--- config.mk ---
export PLATFORM = ihp-sg13g2
export DESIGN_NAME = lsu_mem_stage_flat
export DESIGN_NICKNAME = d
export VERILOG_FILES = /design/src/rtl/lsu_mem_stage_if.sv /design/src/rtl/lsu_mem_stage.sv /design/src/flat_wrapper.sv
export SDC_FILE = /design/constraint.sdc
export NUM_CORES = 1
export LEC_CHECK = 0
export BUFFER_PORTS_ARGS = -buffer_cell sg13g2_buf_4
export CORE_MARGIN = 35
export CORE_UTILIZATION = 30
export CTS_BUF_LIST = sg13g2_buf_2 sg13g2_buf_4 sg13g2_buf_8
export CTS_CLUSTER_DIAMETER = 120
export CTS_CLUSTER_SIZE = 8
export DETAILED_ROUTE_END_ITERATION = 10
export SYNTH_ARGS = -nofsm -noshare
export SYNTH_HDL_FRONTEND = slang
export SYNTH_SLANG_ARGS = --single-unit
--- constraint.sdc ---
create_clock -name i_clk -period 3 [get_ports i_clk]
set_input_delay 0 -clock i_clk [delete_from_list [all_inputs] [get_ports i_clk]]
set_output_delay 0 -clock i_clk [all_outputs]
set_load 0.02 [all_outputs]
--- src/rtl/lsu_mem_stage_if.sv ---
// Request, data-memory and write-back signal bundle for the MEM-stage load/store unit.
interface lsu_mem_stage_if;
    logic        i_req_valid;
    logic        o_req_ready;
    logic        i_req_is_load;
    logic        i_req_is_store;
    logic [2:0]  i_funct3;
    logic [31:0] i_addr;
    logic [31:0] i_wdata;
    logic [4:0]  i_rd;

    logic [31:0] o_mem_addr;
    logic [31:0] o_mem_data;
    logic        o_mem_write;
    logic        o_store_byte;
    logic        o_store_half;
    logic [31:0] i_mem_data;

    logic        o_resp_valid;
    logic [31:0] o_resp_rdata;
    logic [4:0]  o_resp_rd;
    logic        o_resp_we;
    logic        o_fault;
    logic [1:0]  o_fault_cause;
    logic [31:0] o_fault_addr;
    logic        o_busy;

    // Requester / memory / write-back side
    modport master (
        output i_req_valid, i_req_is_load, i_req_is_store, i_funct3, i_addr, i_wdata, i_rd,
        output i_mem_data,
        input  o_req_ready, o_mem_addr, o_mem_data, o_mem_write, o_store_byte, o_store_half,
        input  o_resp_valid, o_resp_rdata, o_resp_rd, o_resp_we,
        input  o_fault, o_fault_cause, o_fault_addr, o_busy
    );

    // Load/store unit side
    modport slave (
        input  i_req_valid, i_req_is_load, i_req_is_store, i_funct3, i_addr, i_wdata, i_rd,
        input  i_mem_data,
        output o_req_ready, o_mem_addr, o_mem_data, o_mem_write, o_store_byte, o_store_half,
        output o_resp_valid, o_resp_rdata, o_resp_rd, o_resp_we,
        output o_fault, o_fault_cause, o_fault_addr, o_busy
    );
endinterface

--- src/rtl/lsu_mem_stage.sv ---
// MEM-stage load/store unit: fault checks a request, drives the data memory for one
// cycle and returns an extended load result as a single-cycle response pulse.
module lsu_mem_stage #(
    parameter int unsigned MEM_BYTES = 1048576
) (
    input  logic           i_clk,
    input  logic           i_rst,
    input  logic           i_clk_enable,
    input  logic           i_flush,
    lsu_mem_stage_if.slave bus
);

    localparam logic [1:0] ST_IDLE   = 2'd0;
    localparam logic [1:0] ST_ACCESS = 2'd1;
    localparam logic [1:0] ST_RESP   = 2'd2;

    localparam logic [1:0] CAUSE_NONE    = 2'd0;
    localparam logic [1:0] CAUSE_MISALGN = 2'd1;
    localparam logic [1:0] CAUSE_RANGE   = 2'd2;
    localparam logic [1:0] CAUSE_ILLEGAL = 2'd3;

    logic [1:0]  state_q, state_d;
    logic [31:0] addr_q;
    logic [31:0] wdata_q;
    logic [2:0]  funct3_q;
    logic        is_load_q;
    logic        is_store_q;
    logic [4:0]  rd_q;
    logic        fault_q;
    logic [1:0]  cause_q;
    logic [31:0] rdata_q;

    logic        accept_c;
    logic        illegal_c;
    logic        misalign_c;
    logic        range_c;
    logic [1:0]  cause_c;
    logic [32:0] size_m1_c;
    logic [32:0] last_byte_c;
    logic [31:0] ext_c;
    logic        resp_valid_c;

    assign accept_c = (state_q == ST_IDLE) && bus.i_req_valid && i_clk_enable && !i_flush;

    // Fault classification of the incoming request, highest priority first
    always_comb begin
        illegal_c  = 1'b0;
        misalign_c = 1'b0;
        size_m1_c  = 33'd0;
        cause_c    = CAUSE_NONE;
        if (bus.i_req_is_load == bus.i_req_is_store)
            illegal_c = 1'b1;
        else if (bus.i_req_is_load)
            illegal_c = (bus.i_funct3 == 3'd3) || (bus.i_funct3 == 3'd6) || (bus.i_funct3 == 3'd7);
        else
            illegal_c = (bus.i_funct3 >= 3'd3);

        case (bus.i_funct3[1:0])
            2'b00:   size_m1_c = 33'd0;
            2'b01:   begin
                size_m1_c  = 33'd1;
                misalign_c = bus.i_addr[0];
            end
            default: begin
                size_m1_c  = 33'd3;
                misalign_c = (bus.i_addr[1:0] != 2'b00);
            end
        endcase

        if (illegal_c)       cause_c = CAUSE_ILLEGAL;
        else if (misalign_c) cause_c = CAUSE_MISALGN;
        else if (range_c)    cause_c = CAUSE_RANGE;
    end

    // 33-bit sum keeps accesses near the top of the address space from wrapping
    assign last_byte_c = {1'b0, bus.i_addr} + size_m1_c;
    assign range_c     = (last_byte_c >= 33'(MEM_BYTES));

    always_comb begin
        ext_c = bus.i_mem_data;
        case (funct3_q)
            3'b000:  ext_c = {{24{bus.i_mem_data[7]}},  bus.i_mem_data[7:0]};
            3'b001:  ext_c = {{16{bus.i_mem_data[15]}}, bus.i_mem_data[15:0]};
            3'b100:  ext_c = {24'd0, bus.i_mem_data[7:0]};
            3'b101:  ext_c = {16'd0, bus.i_mem_data[15:0]};
            default: ext_c = bus.i_mem_data;
        endcase
    end

    // Next-state logic; the register only advances on enabled cycles
    always_comb begin
        state_d = state_q;
        case (state_q)
            ST_IDLE:   if (accept_c) state_d = (cause_c != CAUSE_NONE) ? ST_RESP : ST_ACCESS;
            ST_ACCESS: state_d = i_flush ? ST_IDLE : ST_RESP;
            ST_RESP:   state_d = ST_IDLE;
            default:   state_d = ST_IDLE;
        endcase
    end

    always_ff @(posedge i_clk or posedge i_rst) begin
        if (i_rst)
            state_q <= ST_IDLE;
        else if (i_clk_enable)
            state_q <= state_d;
    end

    always_ff @(posedge i_clk or posedge i_rst) begin
        if (i_rst) begin
            addr_q     <= 32'd0;
            wdata_q    <= 32'd0;
            funct3_q   <= 3'd0;
            is_load_q  <= 1'b0;
            is_store_q <= 1'b0;
            rd_q       <= 5'd0;
            fault_q    <= 1'b0;
            cause_q    <= CAUSE_NONE;
            rdata_q    <= 32'd0;
        end else if (i_clk_enable) begin
            if (accept_c) begin
                addr_q     <= bus.i_addr;
                wdata_q    <= bus.i_wdata;
                funct3_q   <= bus.i_funct3;
                is_load_q  <= bus.i_req_is_load;
                is_store_q <= bus.i_req_is_store;
                rd_q       <= bus.i_rd;
                fault_q    <= (cause_c != CAUSE_NONE);
                cause_q    <= cause_c;
                rdata_q    <= 32'd0;
            end else if ((state_q == ST_ACCESS) && is_load_q && !i_flush) begin
                rdata_q    <= ext_c;
            end
        end
    end

    assign resp_valid_c = (state_q == ST_RESP) && !i_flush;

    assign bus.o_req_ready   = (state_q == ST_IDLE) && !i_rst;
    assign bus.o_busy        = (state_q != ST_IDLE);
    assign bus.o_mem_addr    = addr_q;
    assign bus.o_mem_data    = wdata_q;
    assign bus.o_mem_write   = (state_q == ST_ACCESS) && is_store_q && !i_flush;
    assign bus.o_store_byte  = (state_q == ST_ACCESS) && (funct3_q == 3'b000);
    assign bus.o_store_half  = (state_q == ST_ACCESS) && (funct3_q == 3'b001);
    assign bus.o_resp_valid  = resp_valid_c;
    assign bus.o_resp_rdata  = rdata_q;
    assign bus.o_resp_rd     = rd_q;
    assign bus.o_resp_we     = resp_valid_c && is_load_q && !fault_q && (rd_q != 5'd0);
    assign bus.o_fault       = resp_valid_c && fault_q;
    assign bus.o_fault_cause = resp_valid_c ? cause_q : CAUSE_NONE;
    assign bus.o_fault_addr  = (resp_valid_c && fault_q) ? addr_q : 32'd0;

endmodule

--- src/flat_wrapper.sv ---
// flat-port wrapper written by rule: the top's interface ports become plain ports
module lsu_mem_stage_flat 
#(
    parameter int unsigned MEM_BYTES = 1048576
)
  (i_clk, i_rst, i_clk_enable, i_flush, bus_i_req_valid, bus_i_req_is_load, bus_i_req_is_store, bus_i_funct3, bus_i_addr, bus_i_wdata, bus_i_rd, bus_i_mem_data, bus_o_req_ready, bus_o_mem_addr, bus_o_mem_data, bus_o_mem_write, bus_o_store_byte, bus_o_store_half, bus_o_resp_valid, bus_o_resp_rdata, bus_o_resp_rd, bus_o_resp_we, bus_o_fault, bus_o_fault_cause, bus_o_fault_addr, bus_o_busy);
  lsu_mem_stage_if bus_i ();
  input  logic i_clk;
  input  logic i_rst;
  input  logic i_clk_enable;
  input  logic i_flush;
  input wire logic [$bits(bus_i.i_req_valid)-1:0] bus_i_req_valid;
  input wire logic [$bits(bus_i.i_req_is_load)-1:0] bus_i_req_is_load;
  input wire logic [$bits(bus_i.i_req_is_store)-1:0] bus_i_req_is_store;
  input wire logic [$bits(bus_i.i_funct3)-1:0] bus_i_funct3;
  input wire logic [$bits(bus_i.i_addr)-1:0] bus_i_addr;
  input wire logic [$bits(bus_i.i_wdata)-1:0] bus_i_wdata;
  input wire logic [$bits(bus_i.i_rd)-1:0] bus_i_rd;
  input wire logic [$bits(bus_i.i_mem_data)-1:0] bus_i_mem_data;
  output wire logic [$bits(bus_i.o_req_ready)-1:0] bus_o_req_ready;
  output wire logic [$bits(bus_i.o_mem_addr)-1:0] bus_o_mem_addr;
  output wire logic [$bits(bus_i.o_mem_data)-1:0] bus_o_mem_data;
  output wire logic [$bits(bus_i.o_mem_write)-1:0] bus_o_mem_write;
  output wire logic [$bits(bus_i.o_store_byte)-1:0] bus_o_store_byte;
  output wire logic [$bits(bus_i.o_store_half)-1:0] bus_o_store_half;
  output wire logic [$bits(bus_i.o_resp_valid)-1:0] bus_o_resp_valid;
  output wire logic [$bits(bus_i.o_resp_rdata)-1:0] bus_o_resp_rdata;
  output wire logic [$bits(bus_i.o_resp_rd)-1:0] bus_o_resp_rd;
  output wire logic [$bits(bus_i.o_resp_we)-1:0] bus_o_resp_we;
  output wire logic [$bits(bus_i.o_fault)-1:0] bus_o_fault;
  output wire logic [$bits(bus_i.o_fault_cause)-1:0] bus_o_fault_cause;
  output wire logic [$bits(bus_i.o_fault_addr)-1:0] bus_o_fault_addr;
  output wire logic [$bits(bus_i.o_busy)-1:0] bus_o_busy;
  assign bus_i.i_req_valid = bus_i_req_valid;
  assign bus_i.i_req_is_load = bus_i_req_is_load;
  assign bus_i.i_req_is_store = bus_i_req_is_store;
  assign bus_i.i_funct3 = bus_i_funct3;
  assign bus_i.i_addr = bus_i_addr;
  assign bus_i.i_wdata = bus_i_wdata;
  assign bus_i.i_rd = bus_i_rd;
  assign bus_i.i_mem_data = bus_i_mem_data;
  assign bus_o_req_ready = bus_i.o_req_ready;
  assign bus_o_mem_addr = bus_i.o_mem_addr;
  assign bus_o_mem_data = bus_i.o_mem_data;
  assign bus_o_mem_write = bus_i.o_mem_write;
  assign bus_o_store_byte = bus_i.o_store_byte;
  assign bus_o_store_half = bus_i.o_store_half;
  assign bus_o_resp_valid = bus_i.o_resp_valid;
  assign bus_o_resp_rdata = bus_i.o_resp_rdata;
  assign bus_o_resp_rd = bus_i.o_resp_rd;
  assign bus_o_resp_we = bus_i.o_resp_we;
  assign bus_o_fault = bus_i.o_fault;
  assign bus_o_fault_cause = bus_i.o_fault_cause;
  assign bus_o_fault_addr = bus_i.o_fault_addr;
  assign bus_o_busy = bus_i.o_busy;
  lsu_mem_stage #(.MEM_BYTES(MEM_BYTES)) u_core (.i_clk(i_clk), .i_rst(i_rst), .i_clk_enable(i_clk_enable), .i_flush(i_flush), .bus(bus_i));
endmodule
--- ihp-sg13g2_excerpts/config.mk ---
# Some lines of ihp-sg13g2/config.mk
# A value set with ?= is a default, which the design's own settings replace.
export DONT_USE_CELLS += \
sg13g2_lgcp_1 \
sg13g2_sighold \
sg13g2_slgcp_1 \
sg13g2_dfrbp_2
export CORE_MARGIN ?= 17.5
export PLACE_DENSITY ?= 0.65
export MIN_ROUTING_LAYER    ?= Metal2
export MAX_ROUTING_LAYER    ?= Metal5
--- ihp-sg13g2_excerpts/tech.lef ---
# Some lines of ihp-sg13g2/lef/sg13g2_tech.lef
LAYER Metal1
  TYPE ROUTING ;
  DIRECTION HORIZONTAL ;
  PITCH 0.42 ;
  WIDTH 0.16 ;
END Metal1
LAYER Metal2
  TYPE ROUTING ;
  DIRECTION VERTICAL ;
  PITCH 0.48 ;
  WIDTH 0.20 ;
END Metal2
LAYER Metal3
  TYPE ROUTING ;
  DIRECTION HORIZONTAL ;
  PITCH 0.42 ;
  WIDTH 0.20 ;
END Metal3
LAYER Metal4
  TYPE ROUTING ;
  DIRECTION VERTICAL ;
  PITCH 0.48 ;
  WIDTH 0.20 ;
END Metal4
LAYER Metal5
  TYPE ROUTING ;
  DIRECTION HORIZONTAL ;
  PITCH 0.42 ;
  WIDTH 0.20 ;
END Metal5
# Some lines of ihp-sg13g2/lef/sg13g2_stdcell.lef
SITE CoreSite
  CLASS CORE ;
  SIZE 0.48 BY 3.78 ;
END CoreSite
--- ihp-sg13g2_excerpts/setRC.tcl ---
# Some lines of ihp-sg13g2/setRC.tcl
# kohm/um and pF/um, for estimates until the routed wires are extracted.
set_layer_rc -layer Metal2 -resistance 2.53519E-03 -capacitance 1.69121E-04
set_layer_rc -layer Metal3 -resistance 1.54329E-03 -capacitance 1.82832E-04
set_layer_rc -layer Metal4 -resistance 6.31424E-04 -capacitance 1.66454E-04
set_layer_rc -layer Metal5 -resistance 6.84051E-04 -capacitance 8.57431E-05
set_wire_rc -signal -resistance 2.07259E-03 -capacitance 1.73072E-04
set_wire_rc -clock -resistance 2.48603E-03 -capacitance 1.44812E-04
--- ihp-sg13g2_excerpts/cells.lib ---
/* Excerpt of the cell library that the flow read, with its values unchanged. Cells: for some kinds
   of gate, the type with the most total area after synthesis. Some cells of the worst setup path
   after synthesis are included. Delay tables are given for some arcs of that path, cut to the rows
   and columns near its slews and loads. Everything else is left out. */
/* ihp-sg13g2/lib/sg13g2_stdcell_typ_1p20V_25C.lib */
library (sg13g2_stdcell_typ_1p20V_25C) {
  delay_model : table_lookup;
  capacitive_load_unit (1,pf);
  leakage_power_unit : "1pW";
  time_unit : "1ns";
  voltage_unit : "1V";
  nom_temperature : 25;
  nom_voltage : 1.2;
  operating_conditions (sg13g2_stdcell_typ_1p20V_25C) {
    process : 1;
    temperature : 25;
    voltage : 1.2;
  }
  lu_table_template (TIMING_DELAY_7x7ds1) {
    variable_1 : input_net_transition;
    variable_2 : total_output_net_capacitance;
  }
  cell (sg13g2_a21o_1) {
    area : 12.7008;
    cell_leakage_power : 158.296;
    pin (X) {
      direction : "output";
      function : "((A1*A2)+B1)";
      max_capacitance : 0.3;
    }
    pin (A1) {
      direction : "input";
      capacitance : 0.00271758;
      rise_capacitance : 0.00270998;
      fall_capacitance : 0.00272519;
    }
    pin (A2) {
      direction : "input";
      capacitance : 0.00280734;
      rise_capacitance : 0.00285139;
      fall_capacitance : 0.00276328;
    }
    pin (B1) {
      direction : "input";
      capacitance : 0.00263163;
      rise_capacitance : 0.00269596;
      fall_capacitance : 0.00256731;
    }
  }
  cell (sg13g2_and2_1) {
    area : 9.072;
    cell_leakage_power : 137.61;
    pin (X) {
      direction : "output";
      function : "(A*B)";
      max_capacitance : 0.3;
      timing () {
        related_pin : "B";
        timing_sense : positive_unate;
        timing_type : combinational;
        cell_rise (TIMING_DELAY_7x7ds1) {
          index_1 ("0.0186, 0.0966, 0.174, 0.3294, 0.6408");
          index_2 ("0.001, 0.0234, 0.039");
          values ( \
            "0.0708644, 0.139707, 0.183297", \
            "0.101782, 0.171414, 0.21506", \
            "0.12286, 0.19369, 0.237393", \
            "0.153264, 0.226618, 0.270243", \
            "0.194895, 0.275986, 0.319144" \
          );
        }
      }
    }
    pin (A) {
      direction : "input";
      capacitance : 0.00254256;
      rise_capacitance : 0.00254437;
      fall_capacitance : 0.00254074;
    }
    pin (B) {
      direction : "input";
      capacitance : 0.00253612;
      rise_capacitance : 0.0025895;
      fall_capacitance : 0.00248274;
    }
  }
  cell (sg13g2_buf_16) {
    area : 45.36;
    cell_leakage_power : 1385.39;
    pin (X) {
      direction : "output";
      function : "A";
      max_capacitance : 4.8;
    }
    pin (A) {
      direction : "input";
      capacitance : 0.0170499;
      rise_capacitance : 0.0173358;
      fall_capacitance : 0.016764;
    }
  }
  cell (sg13g2_buf_8) {
    area : 23.5872;
    pin (X) {
      direction : "output";
      function : "A";
      max_capacitance : 2.4;
      timing () {
        related_pin : "A";
        timing_sense : positive_unate;
        timing_type : combinational;
        cell_rise (TIMING_DELAY_7x7ds1) {
          index_1 ("0.0186, 0.0966");
          index_2 ("0.001, 0.1872, 0.312");
          values ( \
            "0.0558704, 0.128711, 0.172578", \
            "0.0936785, 0.167695, 0.211413" \
          );
        }
      }
    }
    pin (A) {
      direction : "input";
      capacitance : 0.00856578;
      rise_capacitance : 0.00870885;
      fall_capacitance : 0.00842272;
    }
  }
  cell (sg13g2_dfrbpq_1) {
    area : 48.9888;
    cell_leakage_power : 510.516;
    pin (Q) {
      direction : "output";
      function : "IQ";
      max_capacitance : 0.3;
      timing () {
        related_pin : "CLK";
        timing_sense : non_unate;
        timing_type : rising_edge;
        cell_rise (TIMING_DELAY_7x7ds1) {
          index_1 ("0.0186, 0.0966, 0.174");
          index_2 ("0.001, 0.0234, 0.039");
          values ( \
            "0.156312, 0.221556, 0.264872", \
            "0.193883, 0.259702, 0.303134", \
            "0.219552, 0.28525, 0.328671" \
          );
        }
      }
    }
    pin (CLK) {
      direction : "input";
      capacitance : 0.00276968;
      rise_capacitance : 0.00296935;
      fall_capacitance : 0.00253673;
    }
    pin (D) {
      direction : "input";
      capacitance : 0.00141962;
      rise_capacitance : 0.00140953;
      fall_capacitance : 0.00142972;
    }
    pin (RESET_B) {
      direction : "input";
      capacitance : 0.00508666;
      rise_capacitance : 0.00509659;
      fall_capacitance : 0.00507838;
    }
    ff (IQ,IQN) {
      clear : "RESET_B'";
      clocked_on : "CLK";
      next_state : "D";
    }
  }
  cell (sg13g2_mux2_1) {
    area : 18.144;
    cell_leakage_power : 246.339;
    pin (X) {
      direction : "output";
      function : "(!S*A0)+(S*A1)";
      max_capacitance : 0.3;
    }
    pin (A0) {
      direction : "input";
      capacitance : 0.00278055;
      rise_capacitance : 0.00282301;
      fall_capacitance : 0.00273808;
    }
    pin (A1) {
      direction : "input";
      capacitance : 0.00288461;
      rise_capacitance : 0.0029269;
      fall_capacitance : 0.00284232;
    }
    pin (S) {
      direction : "input";
      capacitance : 0.00505031;
      rise_capacitance : 0.00509659;
      fall_capacitance : 0.00500403;
    }
  }
  cell (sg13g2_nor3_2) {
    area : 16.3296;
    pin (Y) {
      direction : "output";
      function : "!(A+B+C)";
      max_capacitance : 0.6;
      timing () {
        related_pin : "A";
        timing_sense : negative_unate;
        timing_type : combinational;
        cell_rise (TIMING_DELAY_7x7ds1) {
          index_1 ("0.0186, 0.0966");
          index_2 ("0.001, 0.0468");
          values ( \
            "0.0698204, 0.274513", \
            "0.0948904, 0.301871" \
          );
        }
      }
    }
    pin (A) {
      direction : "input";
      capacitance : 0.00575969;
      rise_capacitance : 0.00569391;
      fall_capacitance : 0.00582547;
    }
    pin (B) {
      direction : "input";
      capacitance : 0.0057518;
      rise_capacitance : 0.00575015;
      fall_capacitance : 0.00575344;
    }
    pin (C) {
      direction : "input";
      capacitance : 0.00557185;
      rise_capacitance : 0.00574315;
      fall_capacitance : 0.00540054;
    }
  }
}
* Use of the excerpt's cells after synthesis
** Cells by type
- dfrbpq_1 :: number 111, total area 5437.8 µm²
- mux2_1 :: number 74, total area 1342.7 µm²
- and2_1 :: number 46, total area 417.3 µm²
- a21o_1 :: number 26, total area 330.2 µm²
- buf_16 :: number 7, total area 317.5 µm²
- buf_8 :: number 7, total area 165.1 µm²
- nor3_2 :: number 1, total area 16.3 µm²
- other types (19) :: number 118, total area 1075.6 µm²
- all cells :: number 390, total area 9102.5 µm²

* Cell delays on the worst setup path before layout
OpenSTA, ideal clock, no wires.
** Start of the path
- Path kind :: flip-flop to output port
- Launch clock arrival :: 0.0000 ns
** Arc by arc
- dfrbpq_1 :: pins CLK->Q, edge in and out rise->rise, input slew 0.0000 ns, fanout 4, output load 0.0148 pF, arc delay 0.1876 ns
- inv_1 :: pins A->Y, edge in and out rise->fall, input slew 0.0703 ns, fanout 2, output load 0.0087 pF, arc delay 0.0568 ns
- nor3_2 :: pins A->Y, edge in and out fall->rise, input slew 0.0421 ns, fanout 5, output load 0.0308 pF, arc delay 0.2112 ns
- and2_1 :: pins B->X, edge in and out rise->rise, input slew 0.2259 ns, fanout 1, output load 0.0027 pF, arc delay 0.1383 ns
- buf_2 :: pins A->X, edge in and out rise->rise, input slew 0.0306 ns, fanout 6, output load 0.0339 pF, arc delay 0.1123 ns
- buf_8 :: pins A->X, edge in and out rise->rise, input slew 0.0792 ns, fanout 10, output load 0.0433 pF, arc delay 0.1020 ns
- and2_1 :: pins B->X, edge in and out rise->rise, input slew 0.0373 ns, fanout 1, output load 0.0200 pF, arc delay 0.1368 ns
** End of the path
- Arrival :: 0.9450 ns
- Data required time :: 3.0000 ns
- Setup slack :: 2.0550 ns

==> flow_summary.toml <==
[synth]
avgSynthCellArea_um2 = 23.3
ys_seq_area_frac = 0.597
syn_inst = 390
yosys_warnings = 1
syn_nets = 501
syn_area_um2 = 9100
synthFlopType = "dfrbpq_1"
synth.distinct_cells = 26
ys_ff_latch = 111

[timing]
period_needed_ns = 1.73
whs_ns = 0.0215
final_max_slew_viol_count = 0
rsz0062_at_grt = "no"
tightest_slew_ns = 0.327
setup_viol = 0
finalHoldViolations = 0
post-route-period-util = 0.578
tns_ns = 0
skew_ns = 0.00276
max_freq_mhz = 577
drv_fanout = 1
relSlewSlack = 0.870

[critical_path]
critPathMaxStageDelay_ns = 0.24
path_cells = "inv_1, nor3_2, and2_1, buf_1, buf_1, buf_1, and2_1, buf_4"
worstPathArrival_ns = 1.73
cp.required_ns = 3.00
cp-end-kind = "output port"
crit_family = "buffers and inverters"
worstPathMaxFanout = 8
cpMaxStageDelayCell = "and2_1"
r2r-end = "u_core.bus.o_mem_addr[26]"
r2r-start = "u_core.state_q[1]"
worstRegToRegCells = 6
criticalPathCategory = "flip-flop to output port"
rrSetupSlack_ns = 1.41
path_depth = 8
cp-start-kind = "flip-flop"
crit_buf_inv = 5
cp_common_cell = "buf_1"

[power_and_ir_drop]
p_comb_frac = 0.214
p_sw_uw = 812
leakagePower_uw = 1.10
switching_share = 0.203
max-vdd-ir-drop_mv = 4.19
seq_power_share = 0.599
p_per_area_nw_per_um2 = 278
p_int_uw = 3180
clockPowerShare = 0.187
power.total_uw = 3990

[place]
dp_hpwl_um = 23900
place_congestion = 0.600
port_buffers = 253

[detailed_routing]
dr.pass1.iters = 5
vias = 4181
wl_metal3_um = 12600
wl_per_cell_um = 37.4
ant_nets = 0
wl_metal2_um = 16000
drc = 0
route.metal4.wl_um = 149
initialDrtViolationCount = 157
wl_um = 28900
avgViaCountPerCell = 5.42

[worst_hold_path]
hold_start = "bus_i_mem_data[12]"
hp-class = "input pin to flip-flop"
hold_depth = 3
whs_endpoint = "u_core.bus.o_resp_rdata[12]"

[floorplanning]
ios = 254
die_area_um2 = 59600
coreArea_um2 = 29600
start_util = 0.308
rows = 45
die-width_um = 244
tap_cells = 0
die_h_um = 244

[grt]
grt_pass1_wl_um = 39700
grt_max_degree = 17
grt_pass1_vias = 4655
grt_usage = 0.0629
overflow = 0
antenna_found_initial = 0

[outcome]
status = "finished, violations left"
violations = "fanout limit"

[cts]
clk_latency_ns = 0.23
cts_setup_buffers = 0
cts_buffers = 17
cts_buffer_depth = 2
cts_tree = "done"
root_buffer = "buf_8"
cts-htree-levels = 4
cts_sinks = 111
path_clk_slew_ns = 0.03
cts.repair.resized = 0

[cells_and_area]
drive_above_1_share = 0.358
fillCellCount = 1583
final_common_cell = "buf_4"
nets = 884
seq_area_um2 = 5440
multiInputGateArea_um2 = 3020
syn2layout_area_growth_pct = 58.1
layout_common_cells = "buf_4 (253), dfrbpq_1 (111), dlygate4sd3_1 (91)"
antennaDiodeCount = 0

[flow_run]
maxCapViolCount = 0
[power by group through the flow]
stage | Combinational [uW] | Clock [uW] | Sequential [uW]
floorplan | 252 | 0 | 2500
global placement | 777 | 0 | 2410
detailed placement | 783 | 0 | 2410
CTS | 862 | 774 | 2400
global route | 912 | 822 | 2420
finish | 853 | 747 | 2390
[what timing repair did]
item                                    in CTS  in global routing
hold buffers                                91                  0
endpoints found under the setup margin       0                  0
hold endpoints to repair                    91                  0
[synthesized netlist by cell type, types with 4 or more instances]
master / count / share of area
a21o_1: 26 / 0.036
a21oi_1: 20 / 0.020
a22oi_1: 10 / 0.012
and2_1: 46 / 0.046
buf_16: 7 / 0.035
buf_2: 6 / 0.0060
buf_4: 4 / 0.0064
buf_8: 7 / 0.018
dfrbpq_1: 111 / 0.60
inv_1: 6 / 0.0036
mux2_1: 74 / 0.15
nand2_1: 19 / 0.015
nand3_1: 12 / 0.012
nor2_1: 4 / 0.0032
nor2b_1: 4 / 0.0040
nor4_1: 4 / 0.0048
o21ai_1: 14 / 0.014
[worst max-delay path by stage]
stage / end / from
global placement: u_core.bus.o_mem_data[4] / u_core.state_q[1]
detailed placement: u_core.bus.o_mem_addr[26] / u_core.state_q[1]
global route: bus_o_fault_addr[21] / u_core.state_q[1]
CTS: bus_o_fault_addr[21] / u_core.state_q[1]
floorplan: u_core.bus.o_mem_addr[0] / i_rst
finish: bus_o_fault_addr[21] / u_core.state_q[1]
[cell type report]
class	instances	share of cell area
repair buffers	391	0.382
clock inverters	1	0.000378
inverters	6	0.00227
clock buffers	17	0.0279
flip-flops and latches	111	0.378
multi-input cells	246	0.210
[layer usage]
| metal | up-vias | share of wire | global-route usage |
|---|---|---|---|
| Metal5 | - | 0.00024 | 0 |
| Metal4 | 3 | 0.0052 | 0 |
| Metal3 | 31 | 0.44 | 0.101 |
| Metal2 | 1949 | 0.56 | 0.157 |
| Metal1 | 2198 | - | - |
[through the flow]
stage,setup slack [ns],util,cells,instance area [um2]
2_1_floorplan,0.887,-,390,9100
3_3_place_gp,1.47,0.423,663,12500
3_5_place_dp,1.40,0.423,663,12500
4_1_cts,1.25,0.487,772,14400
5_1_grt,1.09,0.487,772,14400
6_report,1.27,0.487,772,14400
[sequential cells by signal (all words and copies together) (netlist names)]
register	cells
u_core.funct3_q	3
u_core.cause_q	2
u_core.is_load_q	1
u_core.bus.o_resp_rdata	32
u_core.bus.o_resp_rd	5
u_core.bus.o_mem_data	32
u_core.bus.o_mem_addr	32
u_core.fault_q	1
u_core.is_store_q	1
u_core.state_q	2
[logic make-up (layout without fill, tap and decap cells)]
family | after synthesis | count (layout) | share of synthesized area
buffers and inverters | 33 | 415 | 0.0714
AND/OR/NAND/NOR | 102 | 102 | 0.102
multiplexers | 74 | 74 | 0.148
flip-flops | 111 | 111 | 0.597
AO/OA/AOI/OAI | 70 | 70 | 0.0821
[worst reg2reg max path, stage delays in order, from the launching register on]
cell      delay, ns
dfrbpq_1       0.21
nor2_1         0.12
nand3_1        0.32
buf_1          0.24
buf_1          0.21
buf_1          0.21
mux2_1         0.17
Note: power is estimated with default switching activity, not from simulation.
